<file path="src/rtl/servo_pwm_driver.sv">
`timescale 1ns/1ps
`default_nettype none
// ============================================================================
// servo_pwm_driver : width command -> hobby-servo PWM for a fixed travel time.
//                    Define SERVO_HOLD_EN to keep pulsing at the last width in IDLE.
// Revision 1.0
// ============================================================================
module servo_pwm_driver #(
   parameter int TICK_DIV  = 50,
   parameter int PERIOD_US = 16384,
   parameter int TRAVEL_US = 250000,
   parameter int WIDTH_MIN = 500,
   parameter int WIDTH_MAX = 2500
) (
   input  logic        clk_50m,
   input  logic        rst,
   input  logic        cmd_valid,
   output logic        cmd_ready,
   input  logic [11:0] cmd_width,
   output logic        servo,
   output logic        busy,
   output logic        done
);

   localparam int PSW = (TICK_DIV > 1) ? $clog2(TICK_DIV) : 1;
   localparam int PCW = (PERIOD_US > 1) ? $clog2(PERIOD_US) : 1;
   localparam int TCW = $clog2(TRAVEL_US + 1);

   typedef enum logic [1:0] {
      IDLE   = 2'd0,
      MOVING = 2'd1,
      DRAIN  = 2'd2
   } state_t;

   state_t         state, state_n;
   logic [PSW-1:0] presc, presc_n;
   logic [PCW-1:0] pcnt, pcnt_n;
   logic [TCW-1:0] tcnt, tcnt_n;
   logic [11:0]    width, width_n, clamped;
   logic           servo_n, done_n;
   logic           tick, run, start, in_pulse, pulse_n;

   always_comb begin
      if (cmd_width < 12'(WIDTH_MIN))
         clamped = 12'(WIDTH_MIN);
      else if (cmd_width > 12'(WIDTH_MAX))
         clamped = 12'(WIDTH_MAX);
      else
         clamped = cmd_width;
   end

   // In IDLE a held pulse must finish before a new command restarts the period.
   assign cmd_ready = (state == IDLE) && !servo;
   assign busy      = (state != IDLE);

   always_comb begin
      state_n = state;
      presc_n = presc;
      pcnt_n  = pcnt;
      tcnt_n  = tcnt;
      width_n = width;
      servo_n = 1'b0;
      done_n  = 1'b0;
      tick    = (presc == PSW'(TICK_DIV - 1));
`ifdef SERVO_HOLD_EN
      run     = 1'b1;
`else
      run     = (state != IDLE);
`endif
      if (run) begin
         if (tick) begin
            presc_n = '0;
            pcnt_n  = (pcnt == PCW'(PERIOD_US - 1)) ? '0 : pcnt + 1'b1;
         end else begin
            presc_n = presc + 1'b1;
         end
      end
      if ((state == MOVING) && tick && (tcnt != TCW'(TRAVEL_US)))
         tcnt_n = tcnt + 1'b1;

      // Pulses only start on a period boundary, so a late start never yields a runt.
      start    = (presc_n == '0) && (pcnt_n == '0) && (width != '0);
      in_pulse = servo && (32'(pcnt_n) < 32'(width));
      pulse_n  = start || in_pulse;

      case (state)
         IDLE: begin
`ifdef SERVO_HOLD_EN
            servo_n = pulse_n;
`endif
            if (cmd_valid && cmd_ready) begin
               width_n = clamped;
               presc_n = '0;
               pcnt_n  = '0;
               tcnt_n  = '0;
               servo_n = 1'b1;
               state_n = MOVING;
            end
         end
         MOVING: begin
            if (tcnt_n == TCW'(TRAVEL_US)) begin
               if (in_pulse) begin
                  servo_n = 1'b1;
                  state_n = DRAIN;
               end else begin
                  state_n = IDLE;
                  done_n  = 1'b1;
               end
            end else begin
               servo_n = pulse_n;
            end
         end
         DRAIN: begin
            servo_n = in_pulse;
            if (!in_pulse) begin
               state_n = IDLE;
               done_n  = 1'b1;
            end
         end
         default: state_n = IDLE;
      endcase
   end

   always_ff @(posedge clk_50m) begin
      if (rst) begin
         state <= IDLE;
         presc <= '0;
         pcnt  <= '0;
         tcnt  <= '0;
         width <= '0;
         servo <= 1'b0;
         done  <= 1'b0;
      end else begin
         state <= state_n;
         presc <= presc_n;
         pcnt  <= pcnt_n;
         tcnt  <= tcnt_n;
         width <= width_n;
         servo <= servo_n;
         done  <= done_n;
      end
   end

endmodule
`default_nettype wire
</file>
<file path="config.mk">
export PLATFORM = asap7
export DESIGN_NAME = servo_pwm_driver
export DESIGN_NICKNAME = d
export VERILOG_FILES = /design/src/rtl/servo_pwm_driver.sv
export SDC_FILE = /design/constraint.sdc
export NUM_CORES = 1
export LEC_CHECK = 0
export ABC_CLOCK_PERIOD_IN_PS = 345
export BUFFER_PORTS_ARGS = -buffer_cell BUFx2_ASAP7_75t_R
export CAP_MARGIN = 30
export CORE_ASPECT_RATIO = 2
export CORE_UTILIZATION = 25
export CORNER = BC
export DETAILED_ROUTE_END_ITERATION = 8
export PLACE_DENSITY = 0.44
export SLEW_MARGIN = 5
export SYNTH_ARGS = -nofsm -noshare
export SYNTH_HDL_FRONTEND = slang
export SYNTH_SLANG_ARGS = --single-unit
</file>
<file path="constraint.sdc">
# times in ps, capacitances in fF
create_clock -name clk_50m -period 345 [get_ports clk_50m]
set_clock_uncertainty 10 [all_clocks]
set_input_delay 103.5 -clock clk_50m [delete_from_list [all_inputs] [get_ports clk_50m]]
set_output_delay 103.5 -clock clk_50m [all_outputs]
set_load 1 [all_outputs]
</file>
<file path="asap7_excerpts/config.mk">
# From asap7/config.mk (excerpt)
# The design's config.mk overrides what is set with ?=.
export DONT_USE_CELLS          = *x1p*_ASAP7* *xp*_ASAP7*
export DONT_USE_CELLS          += SDF* ICG*
export IO_PLACER_H             ?= M4
export IO_PLACER_V             ?= M5
export PLACE_DENSITY ?= 0.60
export MIN_ROUTING_LAYER       ?= M2
export MIN_CLK_ROUTING_LAYER   ?= M4
export MAX_ROUTING_LAYER       ?= M7
</file>
<file path="asap7_excerpts/tech.lef">
# From asap7/lef/asap7_tech_1x_201209.lef (excerpt)
LAYER M2
  TYPE ROUTING ;
  DIRECTION HORIZONTAL ;
  WIDTH 0.018 ;
  PITCH 0.045 0.036 ;
END M2
LAYER M3
  TYPE ROUTING ;
  DIRECTION VERTICAL ;
  PITCH 0.036 ;
  WIDTH 0.018 ;
END M3
LAYER M4
  TYPE ROUTING ;
  DIRECTION HORIZONTAL ;
  PITCH 0.048 ;
  WIDTH 0.024 ;
END M4
LAYER M5
  TYPE ROUTING ;
  DIRECTION VERTICAL ;
  PITCH 0.048 ;
  WIDTH 0.024 ;
END M5
LAYER M6
  TYPE ROUTING ;
  DIRECTION HORIZONTAL ;
  PITCH 0.064 ;
  WIDTH 0.032 ;
END M6
LAYER M7
  TYPE ROUTING ;
  DIRECTION VERTICAL ;
  PITCH 0.064 ;
  WIDTH 0.032 ;
  TYPE ROUTING ;
  DIRECTION VERTICAL ;
END M7
# From asap7/lef/asap7sc7p5t_28_R_1x_220121a.lef (excerpt)
SITE asap7sc7p5t
  CLASS CORE ;
  SIZE 0.054 BY 0.270 ;
END asap7sc7p5t
</file>
<file path="asap7_excerpts/setRC.tcl">
# From asap7/setRC.tcl (excerpt)
# kohm/um and fF/um, for estimates until the routed wires are extracted.
set_layer_rc -layer M2 -resistance 4.62311E-02 -capacitance 1.84542E-01
set_layer_rc -layer M3 -resistance 3.63251E-02 -capacitance 1.53955E-01
set_layer_rc -layer M4 -resistance 2.03083E-02 -capacitance 1.89434E-01
set_layer_rc -layer M5 -resistance 1.93005E-02 -capacitance 1.71593E-01
set_layer_rc -layer M6 -resistance 1.18619E-02 -capacitance 1.76146E-01
set_layer_rc -layer M7 -resistance 1.25311E-02 -capacitance 1.47030E-01
set_wire_rc -signal -resistance 3.23151E-02 -capacitance 1.73323E-01
set_wire_rc -clock -resistance 5.13971E-02 -capacitance 1.44549E-01
</file>
<file path="asap7_excerpts/cells.lib">
/* Parts of the Liberty data used for synthesis and timing (excerpt, values as in the source). It
   holds, for a selection of cell families, the type with the most total area after synthesis. It
   also covers part of the worst setup path after layout. Delay tables are given for some arcs of
   that path, cut to the rows and columns near its slews and loads. Of an arc's conditions, only
   those that set its delay on the path are kept. All files have the units and conditions of the
   first. Everything else is left out. */
/* asap7/lib/NLDM/asap7sc7p5t_INVBUF_RVT_FF_nldm_220122.lib.gz */
library (asap7sc7p5t_INVBUF_RVT_FF_nldm_211120) {
  delay_model : table_lookup;
  capacitive_load_unit (1,ff);
  leakage_power_unit : "1pW";
  time_unit : "1ps";
  voltage_unit : "1V";
  input_threshold_pct_fall : 50;
  input_threshold_pct_rise : 50;
  nom_temperature : 0;
  nom_voltage : 0.77;
  output_threshold_pct_fall : 50;
  output_threshold_pct_rise : 50;
  slew_lower_threshold_pct_fall : 10;
  slew_lower_threshold_pct_rise : 10;
  slew_upper_threshold_pct_fall : 90;
  slew_upper_threshold_pct_rise : 90;
  operating_conditions (PVT_0P77V_0C) {
    process : 1;
    temperature : 0;
    voltage : 0.77;
  }
  cell (INVx1_ASAP7_75t_R) {
    area : 0.04374;
    leakage_power () {
      value : 32.6162;
    }
    pin (Y) {
      direction : output;
      function : "!A";
    }
    pin (A) {
      direction : input;
      capacitance : 0.683716;
    }
  }
}
/* asap7/lib/NLDM/asap7sc7p5t_OA_RVT_FF_nldm_211120.lib.gz */
library (asap7sc7p5t_OA_RVT_FF_nldm_211120) {
  lu_table_template (delay_template_7x7_x1) {
    variable_1 : input_net_transition;
    variable_2 : total_output_net_capacitance;
  }
  cell (OA21x2_ASAP7_75t_R) {
    area : 0.10206;
    pin (Y) {
      direction : output;
      function : "(A1 * B) + (A2 * B)";
      timing () {
        related_pin : "A2";
        timing_sense : positive_unate;
        timing_type : combinational;
        cell_fall (delay_template_7x7_x1) {
          index_1 ("10, 20, 40");
          index_2 ("1.44, 2.88");
          values ( \
            "18.2879, 20.7219", \
            "21.2878, 23.7336", \
            "25.9783, 28.526" \
          );
        }
      }
    }
    pin (A1) {
      direction : input;
      capacitance : 0.618357;
    }
    pin (A2) {
      direction : input;
      capacitance : 0.64849;
    }
    pin (B) {
      direction : input;
      capacitance : 0.636321;
    }
  }
}
/* asap7/lib/NLDM/asap7sc7p5t_SIMPLE_RVT_FF_nldm_211120.lib.gz */
library (asap7sc7p5t_SIMPLE_RVT_FF_nldm_250407) {
  lu_table_template (delay_template_7x7) {
    variable_1 : input_net_transition;
    variable_2 : total_output_net_capacitance;
  }
  cell (AND2x2_ASAP7_75t_R) {
    area : 0.08748;
    cell_leakage_power : 91.3895;
    leakage_power () {
      value : 91.3895;
    }
    pin (Y) {
      direction : output;
      function : "(A * B)";
    }
    pin (A) {
      direction : input;
      capacitance : 0.565527;
    }
    pin (B) {
      direction : input;
      capacitance : 0.577011;
    }
  }
  cell (AND3x2_ASAP7_75t_R) {
    area : 0.10206;
    pin (Y) {
      direction : output;
      function : "(A * B * C)";
      timing () {
        related_pin : "C";
        timing_sense : positive_unate;
        timing_type : combinational;
        cell_rise (delay_template_7x7) {
          index_1 ("10, 20");
          index_2 ("1.44, 2.88");
          values ( \
            "21.5565, 24.4839", \
            "22.8341, 25.763" \
          );
        }
      }
    }
    pin (A) {
      direction : input;
      capacitance : 0.654126;
    }
    pin (B) {
      direction : input;
      capacitance : 0.612335;
    }
    pin (C) {
      direction : input;
      capacitance : 0.645518;
    }
  }
  cell (NOR2x1_ASAP7_75t_R) {
    area : 0.08748;
    pin (Y) {
      direction : output;
      function : "(!A * !B)";
      timing () {
        related_pin : "B";
        timing_sense : negative_unate;
        timing_type : combinational;
        cell_rise (delay_template_7x7) {
          index_1 ("5, 10, 20");
          index_2 ("0.72, 1.44");
          values ( \
            "5.97304, 7.93538", \
            "7.35075, 9.4301", \
            "9.11875, 11.9025" \
          );
        }
      }
    }
    pin (A) {
      direction : input;
      capacitance : 1.08944;
    }
    pin (B) {
      direction : input;
      capacitance : 1.10419;
    }
  }
  cell (OR3x1_ASAP7_75t_R) {
    area : 0.08748;
    cell_leakage_power : 72.8067;
    leakage_power () {
      value : 72.8067;
    }
    pin (Y) {
      direction : output;
      function : "(A) + (B) + (C)";
    }
    pin (A) {
      direction : input;
      capacitance : 0.653695;
    }
    pin (B) {
      direction : input;
      capacitance : 0.613187;
    }
    pin (C) {
      direction : input;
      capacitance : 0.646268;
    }
  }
  cell (OR4x1_ASAP7_75t_R) {
    area : 0.10206;
    pin (Y) {
      direction : output;
      function : "(A) + (B) + (C) + (D)";
      timing () {
        related_pin : "C";
        timing_sense : positive_unate;
        timing_type : combinational;
        cell_fall (delay_template_7x7) {
          index_1 ("5, 10, 20");
          index_2 ("0.72, 1.44, 2.88, 5.76");
          values ( \
            "25.011, 27.8934, 32.5978, 40.5182", \
            "25.9044, 28.7735, 33.4832, 41.4054", \
            "27.6714, 30.5369, 35.2469, 43.1719" \
          );
        }
      }
    }
    pin (A) {
      direction : input;
      capacitance : 0.65693;
    }
    pin (B) {
      direction : input;
      capacitance : 0.613645;
    }
    pin (C) {
      direction : input;
      capacitance : 0.612334;
    }
    pin (D) {
      direction : input;
      capacitance : 0.630443;
    }
  }
  cell (XNOR2x1_ASAP7_75t_R) {
    area : 0.17496;
    pin (Y) {
      direction : output;
      function : "(A * B) + (!A * !B)";
      timing () {
        related_pin : "B";
        timing_sense : positive_unate;
        timing_type : combinational;
        when : "A";
        cell_fall (delay_template_7x7) {
          index_1 ("20, 40");
          index_2 ("1.44, 2.88, 5.76");
          values ( \
            "19.1772, 22.3421, 28.3124", \
            "23.4853, 26.6843, 32.6886" \
          );
        }
      }
    }
    pin (A) {
      direction : input;
      capacitance : 1.68122;
    }
    pin (B) {
      direction : input;
      capacitance : 1.69924;
    }
  }
}
/* asap7/lib/NLDM/asap7sc7p5t_SEQ_RVT_FF_nldm_220123.lib */
library (asap7sc7p5t_SEQ_RVT_FF_nldm_220123) {
  lu_table_template (delay_template_7x7) {
    variable_1 : input_net_transition;
    variable_2 : total_output_net_capacitance;
  }
  cell (DFFHQNx1_ASAP7_75t_R) {
    area : 0.2916;
    leakage_power () {
      value : 150.698;
    }
    pin (QN) {
      direction : output;
      function : "IQN";
      timing () {
        related_pin : "CLK";
        timing_sense : non_unate;
        timing_type : rising_edge;
        cell_fall (delay_template_7x7) {
          index_1 ("20, 40");
          index_2 ("1.44, 2.88");
          values ( \
            "40.0331, 45.8049", \
            "43.9543, 49.7248" \
          );
        }
      }
    }
    pin (CLK) {
      direction : input;
      capacitance : 0.52201;
    }
    pin (D) {
      direction : input;
      capacitance : 0.62135;
    }
    ff (IQN,IQNN) {
      clocked_on : "CLK";
      next_state : "!D";
    }
  }
}
</file>
**Word-level counts from Yosys, hierarchy flattened**

Index checks and enable logic that the tools add are counted.
W data, S select, Z words.

- Muxes and demuxes: 26
- Reductions and logical operators: 16
- Order comparisons: 3
- Add/subtract/negate cells: 3
- Eq/ne operators: 9

Operator list:

| cell | count |
|---|---|
| $mux W14 | 5 |
| $mux W18 | 3 |
| $mux W12 | 2 |
| $mux W6 | 4 |
| $add A18 B1 Y18 const B | 1 |
| $eq A18 B18 Y1 const B | 1 |
| $ne A18 B18 Y1 const B | 1 |
| $add A14 B1 Y14 const B | 1 |
| $eq A14 B14 Y1 const B | 1 |
| $logic_not A14 Y1 | 1 |
| $lt A14 B12 Y1 | 1 |
| $gt A12 B12 Y1 const B | 1 |
| $lt A12 B9 Y1 const B | 1 |
| $reduce_bool A12 Y1 | 1 |
| $mux W2 | 4 |
| $logic_and A1 B1 Y1 | 7 |
| $add A6 B1 Y6 const B | 1 |
| $eq A6 B6 Y1 const B | 1 |
| $logic_not A6 Y1 | 1 |
| $pmux W2 S3 | 1 |
| $mux W1 | 5 |
| $ne A2 B1 Y1 const B | 2 |
| $pmux W1 S3 | 1 |
| $reduce_and A3 Y1 | 1 |
| other kinds (9) | 9 |

- Word-level logic and storage cells: 64
- Bits of input ports: 15
- Register bits: 54
- Output and inout bits: 4

**Longest topological paths before layout**

- Depth after elaboration: 10
- Depth in mapped cells: 11
- Gate-level depth less buffers: 9

**Worst setup path after synthesis**

Ideal clock, no wire load.

- Path kind: reg2reg
- From: register tcnt[2]
- To: register state[1]
- Stages on the path, launching flop included: 10
- Arrival: 295.4 ps
- Setup slack: 24.4 ps
- Path buffers: 0
- Cell sequence: DFFHQNx1 -> OR4x1 -> OR5x1 -> OR5x1 -> XNOR2x1 -> OR4x1 -> OR4x1 -> OA21x2 -> NOR2x1 -> AND3x2

- Longest elaborated chain between the ends: 6
- Elaborated cells on any way between the ends: 7

RTL lines:

| what | line | RTL |
|---|---|---|
| from (decl) | 38 | `logic [TCW-1:0] tcnt, tcnt_n;` |
| from (signal assigned) | 137 | `tcnt <= tcnt_n;` |
| branches (longest 2 deep; another with $add A18 B1 Y18) | - |  |
| $mux W18 * | 78 | `if ((state == MOVING) && tick && (tcnt != TCW'(TRAVEL_US)))` |
| $eq A18 B18 Y1 * | 101 | `if (tcnt_n == TCW'(TRAVEL_US)) begin` |
| $ne A2 B1 Y1 (no line) * | - |  |
| $reduce_and A3 Y1 (no line) * | - |  |
| to (signal assigned) | 134 | `state <= state_n;` |
| to (decl) | 35 | `state_t state, state_n;` |

Mark *: on every way between the ends.
A chain may end at the register's enable or synchronous reset.

**Worst setup path after layout**

Ends and elaborated chain as after synthesis.

**The excerpt's cells in the synthesized netlist**

Instances and area:

| library cell | count | area of all instances (sq um) |
|---|---|---|
| DFFHQNx1 | 54 | 15.746 |
| AND2x2 | 32 | 2.799 |
| INVx1 | 51 | 2.231 |
| OR3x1 | 22 | 1.925 |
| OR4x1 | 18 | 1.837 |
| OA21x2 | 12 | 1.225 |
| NOR2x1 | 12 | 1.050 |
| XNOR2x1 | 1 | 0.175 |
| AND3x2 | 1 | 0.102 |
| other types (27) | 221 | 25.223 |
| total | 424 | 52.313 |

**Slew, load and delay along the final worst setup path**

Loads are pin plus wire capacitance. Wire resistance can move a delay away from a plain table lookup.

- Path kind: reg2reg
- Launch clock arrival: 44.9 ps

Arc by arc:

| library cell | arc | transitions | input wire delay (ps) | input transition (ps) | fanout | load capacitance (fF) | arc delay (ps) |
|---|---|---|---|---|---|---|---|
| DFFHQNx1 | CLK->QN | rise->fall | 0.0 | 22.0 | 2 | 1.50 | 40.6 |
| OR4x1 | C->Y | fall->fall | 0.2 | 17.7 | 6 | 4.62 | 39.5 |
| OR5x1 | E->Y | fall->fall | 0.4 | 30.7 | 4 | 3.73 | 45.7 |
| OR5x1 | E->Y | fall->fall | 0.3 | 28.3 | 2 | 2.59 | 42.0 |
| XNOR2x1 | B->Y | fall->fall | 0.2 | 22.0 | 2 | 2.42 | 21.7 |
| OR4x1 | C->Y | fall->fall | 0.2 | 19.0 | 1 | 0.74 | 27.5 |
| OR4x1 | C->Y | fall->fall | 0.1 | 9.9 | 3 | 2.78 | 32.9 |
| OA21x2 | A2->Y | fall->fall | 0.5 | 20.9 | 2 | 2.32 | 22.9 |
| NOR2x1 | B->Y | fall->rise | 0.2 | 11.3 | 1 | 0.75 | 7.7 |
| AND3x2 | C->Y | rise->rise | 0.1 | 11.3 | 1 | 0.68 | 20.2 |

- Arrival: 347.6 ps
- Data required time: 373.3 ps
- Setup slack: 25.7 ps

==> results by group <==
Yosys
  • Yosys top cell by area: DFFHQNx1
  • Ys Warns: 1
  • Yosys top cell area share: 30.10%
  • Most instantiated cells after synthesis: 54 x DFFHQNx1, 51 x INVx1, 32 x AND2x2
  • Netlist cell types: 36
  • Ys async rst share: 0%
  • Mean Syn Cell Area: 0.1234 um2
  • Area contributors post-synth: DFFHQNx1 30%, AND2x2 5.4%, AND3x1 5.0%
  • Ys flop type: DFFHQNx1
  • Mapped Area: 52.31 um2
  • Share of synthesized area occupied by flip-flops and latches: 30.10%
  • Syn_nets: 439
  • Most frequent cell after synthesis: DFFHQNx1
  • Synth Register Bits: 54
  • Gate Count Post-Synth: 424

Clock network
  • TritonCTS clock tree: built
  • Clk slew on worst S/H paths: 23 ps
  • CTS max path bufs: 2
  • CTS sink cnt: 54
  • Post-CTS Hold Fix Bufs: 0
  • Post-CTS setup buffer count: 0
  • CTS Buf Count: 5
  • Post_cts resized: 0
  • Clock latency on the worst-skew pair: 46 ps
  • Clock tree root buffer cell: BUFx4
  • H-tree depth: 2

Global routing
  • First-pass GRT wire length: 2073 um
  • Grt M3 use: 16.92%
  • M2 usage: 8.798%
  • M4 Track Usage GR: 1.209%
  • GRT Util Overall: 6.225%
  • GR Overflow Total: 0
  • Largest net degree at the start of global routing: 19
  • GRT Max-Usage Layer: M3
  • Vias in the first global route: 3,867

Route
  • # DRC: 0
  • Antenna-violating nets left: 0
  • Initial DRC Count: 61
  • DR WL/cell: 2.324 um
  • DR vias: 3,977
  • Vias/cell: 6.617
  • Drt first pass iters: 3
  • Total Wirelength: 1397 um

Power and ir drop
  • Peak supply drop: 2.267 mV
  • Total power: 0.4852 mW
  • PwrDens: 8178 nW/um2
  • LEAKAGE: 37.28 nW

Placed design
  • Global placement routability congestion: 0.5431
  • PortBufs: 18
  • Hpwl dp: 1156 um
  • Dpl cell area: 58.39 um2

Worst hold path
  • HP Start: width[0]
  • Worst hold path type: reg -> reg
  • WHS Endpoint: width[0]
  • Hold Path Depth: 2

Critical path
  • Crit-path max cell delay: 46 ps
  • Crit start category: flip-flop
  • Depth of the most critical reg-to-reg path: 9
  • Crit-path cells: OR4x1, OR5x1, OR5x1, XNOR2x1, OR4x1, OR4x1, OA21x2, NOR2x1, AND3x2
  • Crit path max fanout: 6
  • Critical path class: reg -> reg
  • RR Endpoint: state[1]
  • Most common cell on crit path: OR4x1
  • Slowest CP cell: OR5x1
  • Critical path data arrival time: 348 ps
  • Worst path required time: 373 ps
  • Reg-to-reg critical path startpoint: tcnt[2]
  • R2R Setup Slk: 26 ps
  • Critical path endpoint category: flip-flop

STA
  • Rel. slew slack: 80.00%
  • Worst Tran Pin Value: 64.00 ps
  • Final hold violations: 0
  • Pins over their slew limit: 0
  • Final Cycle Share: 92.56%
  • RSZ-0062 raised after global routing: false
  • F_max: 3132 MHz
  • Final setup fails: 0
  • Post-layout minimum cycle time: 319.3 ps
  • Setup_tns: 0 ps
  • Fin Hold WS: 38.58 ps

Finish
  • Final instance area: 59.33 um2
  • NumNets Final: 465
  • Share of cells above drive strength 1: 32.59%
  • Number of diodes: 0
  • Synth-to-layout area growth: 13.41%

Floorplan
  • I/O Pins: 19
  • CORE AREA: 205.6 um2
  • Die H: 22.46 um
  • Die X: 12.23 um
  • Row cnt: 75
  • Effective utilization at floorplan: 25.45%
  • Die area: 274.6 um2

Flow run
  • Max Cap Viol: 0

Run status
  • Status: finished clean
cell families (layout without fill, tap and decap cells):
| logic type | Yosys count | count (layout) | share of synthesized area [%] |
|---|---|---|---|
| flip-flops | 54 | 54 | 30.10 |
| adder cells (fa/ha/maj) | 2 | 2 | 0.5017 |
| XOR/XNOR | 24 | 24 | 7.386 |
| AND/OR/NAND/NOR | 192 | 192 | 35.42 |
| AO/OA/AOI/OAI | 83 | 83 | 19.68 |
| buffers and inverters | 69 | 96 | 6.912 |
state kept, by name, summed over array words and instances (netlist names):
signal  cells
tcnt       18
servo       1
presc       6
width      12
pcnt       14
state       2
done        1
routing by layer:
layer | wire length [um] | vias up
M3 | 910 | 119
M4 | 48 | 22
M2 | 387 | 2265
M5 | 50 | 0
M1 | - | 1571
M7 | 0 | -
M6 | 0 | 0
stage by stage:
step           cells  util [%]  setup WS [ps]
3_3_place_gp     593     28.40          27.49
4_1_cts          601     28.86          27.15
3_5_place_dp     593     28.40          24.96
5_1_grt          601     28.86          19.78
2_1_floorplan    424         -          24.41
6_report         601     28.86          25.68
worst max-delay path by stage:
stage	cells after the start	slack (ps)	end	from
4_1_cts	9	27	state[1]	tcnt[2]
3_3_place_gp	9	27	state[1]	tcnt[3]
2_1_floorplan	9	24	state[1]	tcnt[2]
3_5_place_dp	9	25	state[1]	tcnt[2]
6_report	9	26	state[1]	tcnt[2]
5_1_grt	9	20	state[1]	tcnt[2]
critical path, delay by kind of cell (launching register included):
kind	cells	cell delay (ps)
flops	1	41
simple gates	7	215
xor+xnor	1	22
compound gates	1	23
layout by cell type (no fill, tap or decap), types with 3 or more instances in the layout:
cell | synthesis | routed
INVx1 | 51 | 51
AO22x1 | 3 | 3
BUFx4 | 0 | 5
BUFx3 | 0 | 17
NAND2x1 | 19 | 19
OA211x2 | 7 | 7
OR4x1 | 18 | 18
NAND3x1 | 4 | 4
AO21x1 | 19 | 19
OA21x2 | 12 | 12
OAI21x1 | 15 | 15
AND4x1 | 12 | 12
NOR2x1 | 12 | 12
NOR3x1 | 6 | 6
BUFx2 | 17 | 19
DFFHQNx1 | 54 | 54
XNOR2x2 | 12 | 12
XOR2x2 | 11 | 11
AND5x1 | 4 | 4
OR2x2 | 17 | 17
OR5x1 | 15 | 15
AO32x1 | 4 | 4
AOI211x1 | 3 | 3
AO221x1 | 9 | 9
OR3x1 | 22 | 22
AND3x1 | 30 | 30
AO31x2 | 3 | 3
AND2x2 | 32 | 32
power breakdown:
part | internal, mW | switching (mW)
clock network | 0.0653 | 0.0784
logic | 0.0424 | 0.0446
registers | 0.244 | 0.0102
total | 0.352 | 0.133
cell type report:
type	count	area [um2]
multi-input combinational	301	32.95
tap	150	4.374
sequential	54	15.75
fill	1002	146.3
timing repair buffer	37	3.091
inverter	51	2.231
clock buffer	8	0.9331
(Power assumes the default switching activity.)
